$ cat src/rtl/alu_pkg.sv
// Shared op-codes and flag bit positions for the pipelined ALU.
package alu_pkg;
    localparam logic [2:0] OP_ADD = 3'b000;
    localparam logic [2:0] OP_AND = 3'b001;
    localparam logic [2:0] OP_OR  = 3'b010;
    localparam logic [2:0] OP_XOR = 3'b011;
    localparam logic [2:0] OP_SUB = 3'b100;
    localparam logic [2:0] OP_SHL = 3'b101;
    localparam logic [2:0] OP_SHR = 3'b110;
    localparam logic [2:0] OP_SLT = 3'b111;

    localparam int FLAG_W    = 4;
    localparam int FLG_ZERO  = 0;
    localparam int FLG_CARRY = 1;
    localparam int FLG_NEG   = 2;
    localparam int FLG_OVF   = 3;
endpackage

$ cat src/rtl/alu_core.sv
// Combinational ALU datapath: (a, b, sel) -> (result, flags).
// Build option ALU_PIPE_SAT_EN makes ADD/SUB saturate signed on overflow.
module alu_core
    import alu_pkg::*;
#(
    parameter int WIDTH = 8
) (
    input  logic [WIDTH-1:0]  a,
    input  logic [WIDTH-1:0]  b,
    input  logic [2:0]        sel,
    output logic [WIDTH-1:0]  result,
    output logic [FLAG_W-1:0] flags
);
    localparam int SHW = $clog2(WIDTH);

    logic [WIDTH:0]   sum;
    logic [WIDTH:0]   diff;
    logic             add_ovf;
    logic             sub_ovf;
    logic [SHW-1:0]   shamt;
    logic [WIDTH-1:0] sat_val;
    logic [WIDTH-1:0] res_raw;
    logic [WIDTH-1:0] res_fin;
    logic             carry;
    logic             ovf;

    assign sum     = {1'b0, a} + {1'b0, b};
    assign diff    = {1'b0, a} - {1'b0, b};
    assign add_ovf = (a[WIDTH-1] == b[WIDTH-1]) && (sum[WIDTH-1] != a[WIDTH-1]);
    assign sub_ovf = (a[WIDTH-1] != b[WIDTH-1]) && (diff[WIDTH-1] != a[WIDTH-1]);
    assign shamt   = b[SHW-1:0];
    // On any ADD/SUB overflow the sign of a tells which rail was crossed.
    assign sat_val = a[WIDTH-1] ? {1'b1, {(WIDTH-1){1'b0}}} : {1'b0, {(WIDTH-1){1'b1}}};

    always_comb begin
        res_raw = '0;
        carry   = 1'b0;
        ovf     = 1'b0;
        case (sel)
            OP_ADD: begin
                res_raw = sum[WIDTH-1:0];
                carry   = sum[WIDTH];
                ovf     = add_ovf;
            end
            OP_AND: res_raw = a & b;
            OP_OR:  res_raw = a | b;
            OP_XOR: res_raw = a ^ b;
            OP_SUB: begin
                res_raw = diff[WIDTH-1:0];
                carry   = diff[WIDTH];
                ovf     = sub_ovf;
            end
            OP_SHL: res_raw = a << shamt;
            OP_SHR: res_raw = a >> shamt;
            default: res_raw = {{(WIDTH-1){1'b0}}, ($signed(a) < $signed(b))};
        endcase
    end

    always_comb begin
`ifdef ALU_PIPE_SAT_EN
        res_fin = ovf ? sat_val : res_raw;
`else
        res_fin = res_raw;
`endif
    end

    always_comb begin
        flags            = '0;
        flags[FLG_ZERO]  = (res_fin == '0);
        flags[FLG_CARRY] = carry;
        flags[FLG_NEG]   = res_fin[WIDTH-1];
        flags[FLG_OVF]   = ovf;
    end

    assign result = res_fin;
endmodule

$ cat src/rtl/alu_pipe.sv
// Two-stage pipelined ALU with valid/ready on both sides.
// Build option ALU_PIPE_SAT_EN (inside alu_core) selects saturating ADD/SUB.
module alu_pipe
    import alu_pkg::*;
#(
    parameter int WIDTH = 8
) (
    input  logic              clk,
    input  logic              rst_n,
    input  logic              in_valid,
    output logic              in_ready,
    input  logic [WIDTH-1:0]  a,
    input  logic [WIDTH-1:0]  b,
    input  logic [2:0]        sel,
    output logic              out_valid,
    input  logic              out_ready,
    output logic [WIDTH-1:0]  result,
    output logic [FLAG_W-1:0] flags
);
    // Handshake: a beat moves on an edge where valid & ready are both high;
    // ready never depends on valid, and a stalled output holds result/flags.
    logic              stall;
    logic              s1_valid;
    logic [WIDTH-1:0]  s1_a;
    logic [WIDTH-1:0]  s1_b;
    logic [2:0]        s1_sel;
    logic [WIDTH-1:0]  core_result;
    logic [FLAG_W-1:0] core_flags;

    assign stall    = out_valid & ~out_ready;
    assign in_ready = ~stall;

    alu_core #(.WIDTH(WIDTH)) u_core (
        .a      (s1_a),
        .b      (s1_b),
        .sel    (s1_sel),
        .result (core_result),
        .flags  (core_flags)
    );

    always_ff @(posedge clk or negedge rst_n) begin
        if (!rst_n) begin
            s1_valid  <= 1'b0;
            s1_a      <= '0;
            s1_b      <= '0;
            s1_sel    <= '0;
            out_valid <= 1'b0;
            result    <= '0;
            flags     <= '0;
        end else if (!stall) begin
            // in_ready is high here, so in_valid alone decides beat vs bubble.
            s1_valid  <= in_valid;
            s1_a      <= a;
            s1_b      <= b;
            s1_sel    <= sel;
            out_valid <= s1_valid;
            result    <= core_result;
            flags     <= core_flags;
        end
    end
endmodule

$ cat config.mk
export PLATFORM = ihp-sg13g2
export DESIGN_NAME = alu_pipe
export DESIGN_NICKNAME = d
export VERILOG_FILES = /design/src/rtl/alu_pkg.sv /design/src/rtl/alu_core.sv /design/src/rtl/alu_pipe.sv
export SDC_FILE = /design/constraint.sdc
export NUM_CORES = 1
export LEC_CHECK = 0
export BUFFER_PORTS_ARGS = -buffer_cell sg13g2_buf_2
export CORE_ASPECT_RATIO = 0.8
export CORE_UTILIZATION = 47
export CTS_CLUSTER_SIZE = 6
export DETAILED_ROUTE_END_ITERATION = 7
export PLACE_DENSITY_LB_ADDON = 0.08
export SETUP_SLACK_MARGIN = 0.2
export SLEW_MARGIN = 20
export SYNTH_ARGS = -nofsm -noshare
export SYNTH_HDL_FRONTEND = slang
export SYNTH_SLANG_ARGS = --single-unit
$ cat constraint.sdc
create_clock -name clk -period 2.3 [get_ports clk]
set_clock_uncertainty 0.1 [all_clocks]
set_input_delay 0.23 -clock clk [delete_from_list [all_inputs] [get_ports clk]]
set_output_delay 0.23 -clock clk [all_outputs]
set_load 0.05 [all_outputs]
==> results of run 1 <==
==> power groups by stage <==
stage	sequential, mW	clock [mW]	combinational, mW
after detailed placement	0.950	0	0.921
after global placement	0.946	0	0.915
after CTS	0.942	0.289	0.925
after floorplan	1.01	0	0.623
final	0.941	0.283	0.943
after global routing	0.953	0.317	1.02
==> synth_stat cells (all sizes together) <==
master,number
a21o,6
a21oi,28
a221oi,15
a22oi,13
and2,18
and3,6
and4,3
buf,46
dfrbpq,32
inv,16
mux2,28
mux4,5
nand2,52
nand2b,11
nand3,15
nand3b,1
nand4,9
nor2,34
nor2b,28
nor3,16
nor4,6
o21ai,44
or2,4
or3,1
or4,6
xnor2,3
xor2,5
==> per-stage QoR <==
step                utilization (%)  hold WS, ns  std cells
finish                         51.9       0.0616        511
global route                   51.9       0.0378        511
CTS                            51.6       0.0538        509
detailed placement             50.6        0.182        500
global placement               50.6        0.183        500
floorplan                         -        0.163        451
==> cell families after synthesis <==
family          synth area share (%)
compound gates                  18.6
xor+xnor                        1.99
buf+inv                         8.87
flops                           26.8
mux                             11.9
simple gates                    31.8
==> registers in the layout, summed over array words and instances, names as in the netlist <==
register,flops
out_valid,1
s1_a,8
result,7
s1_sel,3
s1_b,8
s1_valid,1
flags,4
==> metal layers <==
layer | GRT usage (%) | up-vias | share of wire (%)
Metal1 | - | 1737 | -
Metal2 | 20.9 | 1626 | 46
Metal3 | 15.9 | 128 | 50
Metal4 | 0 | 5 | 4.2
Metal5 | 0 | - | 0.25
==> final timing paths <==
path	slack [ns]	end	cells after the start	start
min in group asynchronous	0.14	s1_b[5]	1	rst_n
worst min-delay path	0.06	s1_b[6]	3	b[6]
worst min register to register	0.19	result[6]	2	result[6]
max in group asynchronous	1.38	result[6]	3	rst_n
worst max register to register	0.33	flags[3]	9	s1_a[0]
worst max-delay path	0.33	flags[3]	9	s1_a[0]
==> cell type report <==
class	instances	area (sq um)	share of cell area, %
Clock buffer	9	131	2.06
Inverter	16	90.7	1.43
Multi-Input combinational cell	357	3780	59.6
Sequential cell	32	1570	24.7
Timing Repair Buffer	97	777	12.2
==> tightest hold or removal path, cell delays in order <==
cell and delay, ns:
buf_2 0.06, nand2_1 0.03, o21ai_1 0.03
==> what timing repair did <==
item,4_1_cts,5_1_grt
setup endpoints to repair,0,4
setup buffers,0,2
gates resized for setup,0,3
endpoints found under the hold margin,0,0
==> impl_metrics.csv, run 1 <==
group,metric,value,unit
place,port_buffers,36,
timing,final.setup.tns,0,ns
cts,cts.sinks,32,
setup_path,slowest_delay,0.25,ns
logic_synthesis,syn_avg_cell_area,13.0,sq um
outcome,outcome,"finished, final reports clean",
cells_and_area,area_growth,8.50,%
logic_synthesis,synth-seq-cells,32,
setup_path,crit_fanout,7,
logic_synthesis,synth_cell_types,32,
timing,relSlewSlack,74.9,%
floorplanning,row_count,26,
cts,clk_latency,0.23,ns
detailed_routing,drc,0,
detailed_routing,drt_iter0_drc,187,
pwr,p_int,1.39,mW
timing,slew_viol_final,0,
pwr,switching_share,35.8,%
detailed_routing,wl_metal4,594,microns
logic_synthesis,syn_inst,451,
floorplanning,coreArea,12200,sq um
flow_run,cap_violations,0,
detailed_routing,wl_metal3,7080,microns
detailed_routing,vias_per_cell,6.84,
logic_synthesis,netlist.area_leader.share,26.8,%
pwr,p_comb_share,43.5,%
timing,fin_crit_sh,85.6,%
timing,worst_pin_slew,0.628,ns
global_routing,grt_overflow,0,
cts,cts_root_buf,"buf_4",
cts,hold_buffers,0,
cells_and_area,nFillCells,770,
worst_hold_path,hp-class,"primary input to flop",
pwr,vdd_ir_drop_max,0.00689,V
setup_path,crit_slowest_cell,"o21ai_1",
detailed_routing,drtAntennaViolNets,0,
setup_path,path_class,"flop to flop",
cts,ctsHtreeMaxLevel,3,
place,place_area,6180,sq um
pwr,p_clk_share,13.1,%
detailed_routing,wirelength,14200,microns
cells_and_area,drive_gt1_share,10.6,%
timing,timing.final.ws_setup,0.332,ns
global_routing,grt_use_total,9.06,%
detailed_routing,dr_total_vias,3496,
timing,fmax,0.508,GHz
pwr,p_per_area,342,nW/um^2
setup_path,cp_top_family,"compound AO/OA/AOI/OAI gates",
logic_synthesis,seq_area_frac_synth,26.8,%
cells_and_area,layout_common_cells,"buf_1 (57), nand2_1 (52), o21ai_1 (44)",
setup_path,arrival,1.95,ns
global_routing,grt_pass1_wl,22300,microns
cts,cts_buffers,9,
place,globalplace.congestion,0.487,
floorplanning,initial_core_util,47.9,%
floorplanning,io_pins,37,
global_routing,grt_max_degree,9,
timing,rsz0062_at_grt,"yes",
logic_synthesis,syn-cell-area,5850,sq um
setup_path,cp-end-kind,"flop",
logic_synthesis,ys.warnings.count,1,
logic_synthesis,yosys.area.top_type,"dfrbpq_1",
detailed_routing,wl_per_cell,27.8,microns
cells_and_area,antennaDiodeCount,0,
detailed_routing,wl_metal2,6480,microns
timing,hold_viol_final,0,
cells_and_area,nNetsFinal,536,
pwr,seqPwrFrac,43.4,%
floorplanning,die_area,21500,sq um
floorplanning,die_y,135,microns
floorplanning,n_tap_cell,0,
timing,fin_crit,1.97,ns
pwr,p_leak,387,nW
setup_path,crit_top_cell,"o21ai_1",
timing,setup_viol,0,
cells_and_area,final_common_cell,"buf_1",
setup_path,critPathRequiredTime,2.28,ns
cts,cts_tree,"built",
global_routing,grt_pass1_vias,3553,
pwr,p_switching,776,uW
cts,cts_buffer_depth,2,
cells_and_area,stdcell_area,6340,sq um
setup_path,crit_path_start_kind,"flop",
logic_synthesis,synth_fp_nets,474,
detailed_routing,drtPass1Iterations,4,
cts,path_clk_slew,0.05,ns
place,dp_hpwl,11400,microns
place,place_ws,0.264,ns
timing,drv_fanout,0,
setup_path,worstPathCellList,"buf_1, nor2b_2, a221oi_1, or4_1, nand3_1, a22oi_1, o21ai_1, mux2_1, o21ai_1",
global_routing,antenna_found_initial,0,
logic_synthesis,synth.area.top_cells,"dfrbpq_1 (27%), mux2_1 (8.7%), o21ai_1 (6.8%)",
floorplanning,die_x,160,microns
pwr,total_power,2.17,mW
setup_path,worst-path-buf-inv,1,
Note: power is estimated with default switching activity, not from simulation.
==> inputs of run 2 (changes only) <==
--- a/config.mk
+++ b/config.mk
@@ -10,7 +10,7 @@
 export CORE_UTILIZATION = 47
 export CTS_CLUSTER_SIZE = 6
 export DETAILED_ROUTE_END_ITERATION = 7
-export PLACE_DENSITY_LB_ADDON = 0.08
+export PLACE_DENSITY_LB_ADDON = 0.3
 export SETUP_SLACK_MARGIN = 0.2
 export SLEW_MARGIN = 20
 export SYNTH_ARGS = -nofsm -noshare
==> run 2 against run 1 <==
Against the previous run: final cell count fell by 0.78%; total power fell by 0.81%; cell area down 0.54%; critical path depth rose by 2; core utilization fell by 0.28 points; sequential cell count stayed put; routed wire length decreased by 4.5%; via count down 0.60%; die area unchanged; clock power is 2% lower.
==> impl_metrics.csv, run 2 (same netlist as run 1, synthesis figures left out) <==
group,metric,value,unit
cts,cts_buffers,9,
global_routing,grt_max_degree,9,
detailed_routing,dr_total_vias,3475,
global_routing,grt_pass1_vias,3528,
floorplanning,die_x,160,microns
setup_path,cp-end-kind,"flop",
timing,hold_viol_final,0,
setup_path,crit_fanout,8,
detailed_routing,wl_metal2,6300,microns
flow_run,cap_violations,0,
floorplanning,coreArea,12200,sq um
setup_path,crit_path_start_kind,"flop",
timing,fmax,0.511,GHz
global_routing,grt_use_total,8.84,%
worst_hold_path,hp-class,"primary input to flop",
pwr,p_leak,391,nW
timing,slew_viol_final,0,
cells_and_area,nNetsFinal,532,
cells_and_area,final_cells,507,
cts,cts_root_buf,"buf_4",
global_routing,grt_pass1_wl,21900,microns
timing,fin_crit,1.96,ns
cells_and_area,drive_gt1_share,10.5,%
pwr,p_per_area,341,nW/um^2
detailed_routing,wl_per_cell,26.7,microns
setup_path,ff2ff_path_depth,11,
floorplanning,n_tap_cell,0,
detailed_routing,wirelength,13500,microns
cells_and_area,final_common_cell,"buf_1",
cells_and_area,area_growth,7.91,%
detailed_routing,wl_metal4,657,microns
detailed_routing,drc,0,
pwr,vdd_ir_drop_max,0.00478,V
cells_and_area,layout_common_cells,"buf_1 (53), nand2_1 (52), o21ai_1 (44)",
place,port_buffers,36,
worst_hold_path,hold-path-cell-count,3,
cts,cts_tree,"built",
pwr,total_power,2.15,mW
floorplanning,die_area,21500,sq um
timing,worst_pin_slew,0.317,ns
timing,hold_slack,0.0522,ns
cts,clk_latency,0.23,ns
cts,cts.sinks,32,
floorplanning,row_count,26,
cts,path_clk_slew,0.04,ns
floorplanning,die_y,135,microns
timing,relSlewSlack,87.4,%
cells_and_area,antennaDiodeCount,0,
detailed_routing,wl_metal3,6570,microns
cts,ctsHtreeMaxLevel,3,
global_routing,antenna_found_initial,0,
floorplanning,io_pins,37,
cts,cts_buffer_depth,2,
place,place_inst,497,
cells_and_area,final_core_util,51.6,%
setup_path,critPathRequiredTime,2.30,ns
cells_and_area,reg_top3,"s1_a: 8 flops, s1_b: 8 flops, result: 7 flops",
place,dp_hpwl,10800,microns
floorplanning,initial_core_util,47.9,%
detailed_routing,drtAntennaViolNets,0,
timing,setup_viol,0,
timing,drv_fanout,0,
setup_path,arrival,1.96,ns
timing,final.setup.tns,0,ns
place,globalplace.congestion,0.504,
outcome,outcome,"finished, final reports clean",
detailed_routing,vias_per_cell,6.85,
global_routing,grt_overflow,0,
detailed_routing,drt_iter0_drc,198,
timing,fin_crit_sh,85.1,%
cts,hold_buffers,0,
setup_path,path_class,"flop to flop",
detailed_routing,drtPass1Iterations,4,
timing,rsz0062_at_grt,"no",
-- run 2: cell types whose count changed in the layout (fill, tap and decap cells not counted), sizes merged --
cell / change
buf: -4
-- run 2: through the flow --
stage,setup WS [ns],area [sq um]
floorplan,0.660,5850
global placement,0.376,6160
detailed placement,0.277,6160
CTS,0.261,6290
global route,0.202,6310
finish,0.343,6310
-- run 2: what timing repair did --
| action | CTS | global route |
|---|---|---|
| setup endpoints to repair | 0 | 2 |
| setup buffers | 0 | 1 |
| gates resized for setup | 0 | 2 |
-- run 2: critical path, stage by stage (launching register included) --
cell and delay (ns):
dfrbpq_1 0.24, buf_2 0.18, buf_1 0.22, buf_1 0.15
xor2_1 0.07, o21ai_1 0.05, o21ai_1 0.07, or4_1 0.17
a221oi_1 0.14, and4_1 0.20, nand4_1 0.12, o21ai_1 0.10
-- run 2: routing by layer --
layer	track usage, %	part of all wire, %	up-vias
Metal1	-	-	1735
Metal3	14.8	49	130
Metal5	0	0.066	-
Metal4	0.176	4.9	6
Metal2	21.2	47	1604
-- run 2: path summary, 6_finish.rpt --
check	startpoint	slack, ns	to
max reg2reg	s1_b[0]	0.34	flags[0]
min in group asynchronous	rst_n	0.13	s1_a[6]
min reg2reg	result[6]	0.18	result[6]
min	b[7]	0.05	s1_b[7]
max in group asynchronous	rst_n	1.45	result[2]
max	s1_b[0]	0.34	flags[0]
-- run 2: cell type report --
| cell class | instances | area [sq um] |
|---|---|---|
| multi-input cells | 357 | 3770 |
| fillers | 765 | 5910 |
| clock buffers | 9 | 131 |
| inverters | 16 | 90.7 |
| repair buffers | 93 | 753 |
| flip-flops and latches | 32 | 1570 |
-- run 2: power breakdown --
group	switching, mW	internal, mW	total (mW)
clock network	0.135	0.143	0.278
registers	0.0633	0.878	0.942
logic	0.564	0.367	0.931
==> inputs of run 3 (changes only) <==
--- a/config.mk
+++ b/config.mk
@@ -5,6 +5,7 @@
 export SDC_FILE = /design/constraint.sdc
 export NUM_CORES = 1
 export LEC_CHECK = 0
+export ABC_AREA = 1
 export BUFFER_PORTS_ARGS = -buffer_cell sg13g2_buf_2
 export CORE_ASPECT_RATIO = 0.8
 export CORE_UTILIZATION = 47
==> run 3 against run 2 <==
Against the previous run: routed wire length is 28% lower; count of clock-buffer cells in the layout stayed put; cell area down 20%; maximum frequency increased by 0.67%; core utilization rose by 3.5 points; register-to-register slack barely moved; clock power increased by 3%; die area down 17%; critical endpoint unchanged; highest routed layer unchanged.
==> impl_metrics.csv, run 3 <==
group,metric,value,unit
global_routing,grt_pass1_wl,16000,microns
worst_hold_path,hp-class,"primary input to flop",
setup_path,arrival,1.95,ns
cells_and_area,reg_top3,"s1_a: 8 flops, s1_b: 8 flops, result: 7 flops",
detailed_routing,drt_iter0_drc,280,
logic_synthesis,synth.most_common_cell,"nand2_1",
logic_synthesis,synthXorXnorAreaFrac,0.958,%
cts,ctsResizeCount,0,
floorplanning,initial_core_util,49.9,%
logic_synthesis,syn_inst,382,
logic_synthesis,ys.warnings.count,1,
timing,setup_viol,0,
place,dp_hpwl,7980,microns
cells_and_area,final_common_cell,"nand2_1",
logic_synthesis,post_synth_mux_area_share,2.00,%
logic_synthesis,syn_avg_cell_area,11.9,sq um
cts,path_clk_slew,0.05,ns
place,port_buffers,36,
outcome,outcome,"finished, final reports clean",
floorplanning,die_x,145,microns
place,place_area,4890,sq um
logic_synthesis,synth_simple_gate_area_share,39.6,%
cts,hold_buffers,0,
cells_and_area,nNetsFinal,460,
logic_synthesis,netlist.area_leader.share,34.5,%
pwr,p_leak,275,nW
global_routing,grt_pass1_vias,2624,
setup_path,slowest_delay,0.26,ns
setup_path,cp-end-kind,"flop",
cts,cts.sinks,32,
pwr,vdd_ir_drop_max,0.00512,V
setup_path,startpoint,"s1_b[1]",
logic_synthesis,synth-seq-cells,32,
logic_synthesis,synthFlopType,"dfrbpq_1",
setup_path,path_class,"flop to flop",
cells_and_area,area_growth,10.5,%
place,place_inst,426,
global_routing,grt_use_total,7.82,%
logic_synthesis,syn-cell-area,4540,sq um
logic_synthesis,synth_cell_types,27,
cells_and_area,layout_common_cells,"nand2_1 (79), inv_1 (52), nor2_1 (42)",
cells_and_area,stdcell_area,5020,sq um
detailed_routing,wl_metal2,4730,microns
setup_path,worstPathCellList,"buf_1, xor2_1, nand2_2, nand2_2, nand2_2, nand2_2, nand2_2, nand2_2, nand2_2, inv_1, nor3_1, nor2_1, nand3b_1, nor2_1, nand2_2, nor2b_2, nand2_2, nand2_2",
logic_synthesis,synth_comb_area_leader,"simple AND/OR/NAND/NOR gates",
global_routing,grt_overflow,0,
cts,cts_root_buf,"buf_4",
timing,relSlewSlack,78.5,%
pwr,total_power,1.90,mW
detailed_routing,top_layer_used,"Metal5",
setup_path,crit_fanout,7,
timing,hold_viol_final,0,
cells_and_area,drive_gt1_share,18.2,%
cts,ctsHtreeMaxLevel,3,
cts,cts_tree,"built",
timing,drv_fanout,0,
global_routing,antenna_found_initial,0,
timing,rsz0062_at_grt,"no",
detailed_routing,dr_total_vias,2587,
logic_synthesis,ys_top_cells_by_count,"nand2_1 (79), inv_1 (52), nor2_1 (42)",
floorplanning,row_count,22,
detailed_routing,drtPass1Iterations,4,
detailed_routing,drc,0,
setup_path,crit_path_start_kind,"flop",
logic_synthesis,seq_area_frac_synth,34.5,%
setup_path,crit_end,"flags[0]",
floorplanning,die_y,123,microns
setup_path,crit_top_cell,"nand2_2",
floorplanning,io_pins,37,
setup_path,crit_slowest_cell,"dfrbpq_1",
detailed_routing,wirelength,9740,microns
timing,final.setup.tns,0,ns
logic_synthesis,synth.area.top_cells,"dfrbpq_1 (35%), nand2_1 (13%), nor2_1 (6.7%)",
place,globalplace.congestion,0.520,
detailed_routing,wl_metal3,4580,microns
floorplanning,coreArea,9100,sq um
detailed_routing,drtAntennaViolNets,0,
floorplanning,die_area,17800,sq um
setup_path,critPathRequiredTime,2.31,ns
logic_synthesis,synth-compound-area-share,13.5,%
setup_path,timing.rr.start,"s1_b[1]",
detailed_routing,vias_per_cell,5.95,
timing,worst_pin_slew,0.539,ns
cts,cts_buffers,9,
cells_and_area,final_cells,435,
timing,fin_crit_sh,84.5,%
detailed_routing,wl_per_cell,22.4,microns
logic_synthesis,yosys.area.top_type,"dfrbpq_1",
setup_path,reg2reg_slack,0.36,ns
global_routing,grt_max_degree,9,
floorplanning,n_tap_cell,0,
cts,cts_buffer_depth,2,
timing,fmax,0.514,GHz
flow_run,cap_violations,0,
cts,clk_latency,0.23,ns
detailed_routing,wl_metal4,317,microns
pwr,p_per_area,380,nW/um^2
cts,cts_setup_buffers,0,
logic_synthesis,synth_fp_nets,405,
setup_path,worstReg2RegEnd,"flags[0]",
timing,fin_crit,1.94,ns
cells_and_area,antennaDiodeCount,0,
timing,slew_viol_final,0,
setup_path,ff2ff_path_depth,18,
## run 3: cell types whose count changed in the layout (fill, tap and decap cells not counted), moves of 16 or more
cell / change
inv_1: +38
nand2_2: +25
mux2_1: -23
nor2b_1: -24
buf_1: -34
nand2_1: +27
nand3_1: +17
and2_1: -16
## run 3: layer usage
metal	vias to the layer above	GRT usage, %
Metal1	1370	-
Metal2	1146	18.9
Metal3	65	12.9
Metal4	6	0.154
Metal5	-	0.0984
## run 3: how the worst min path moves through the flow
stage	startpoint	cells past startpoint	end	slack, ns
finish	b[1]	3	s1_b[1]	0.05
global route	b[1]	3	s1_b[1]	0.03
CTS	b[0]	3	s1_b[0]	0.05
detailed placement	s1_valid	2	out_valid	0.19
global placement	s1_valid	2	out_valid	0.19
floorplan	s1_valid	2	out_valid	0.17
## run 3: kinds of logic after synthesis
logic type	Yosys count
XOR/XNOR	3
flip-flops	32
AO/OA/AOI/OAI	63
buffers and inverters	65
multiplexers	5
AND/OR/NAND/NOR	214
## run 3: final cells by class
cell class | instances | area [sq um]
fillers | 548 | 4080
multi-input cells | 285 | 2550
flip-flops and latches | 32 | 1570
repair buffers | 56 | 474
inverters | 53 | 301
clock buffers | 9 | 131
## run 3: stage by stage
| step | hold WS (ns) | util (%) | setup WS [ns] |
|---|---|---|---|
| floorplan | 0.168 | - | 0.775 |
| detailed placement | 0.188 | 53.7 | 0.423 |
| global placement | 0.185 | 53.7 | 0.479 |
| CTS | 0.0472 | 55.1 | 0.386 |
| global route | 0.0329 | 55.1 | 0.202 |
| finish | 0.0545 | 55.1 | 0.356 |
## run 3: report_power, final
group	internal, mW	switching, mW	total (mW)
Clock	0.143	0.141	0.285
Combinational	0.218	0.461	0.679
Sequential	0.885	0.0564	0.941
## run 3: critical path, delay by kind of cell (launching register included)
kind / cells / cell delay, ns
XOR/XNOR: 1 / 0.22
buffers and inverters: 2 / 0.23
flip-flops: 1 / 0.26
AND/OR/NAND/NOR: 15 / 1.01
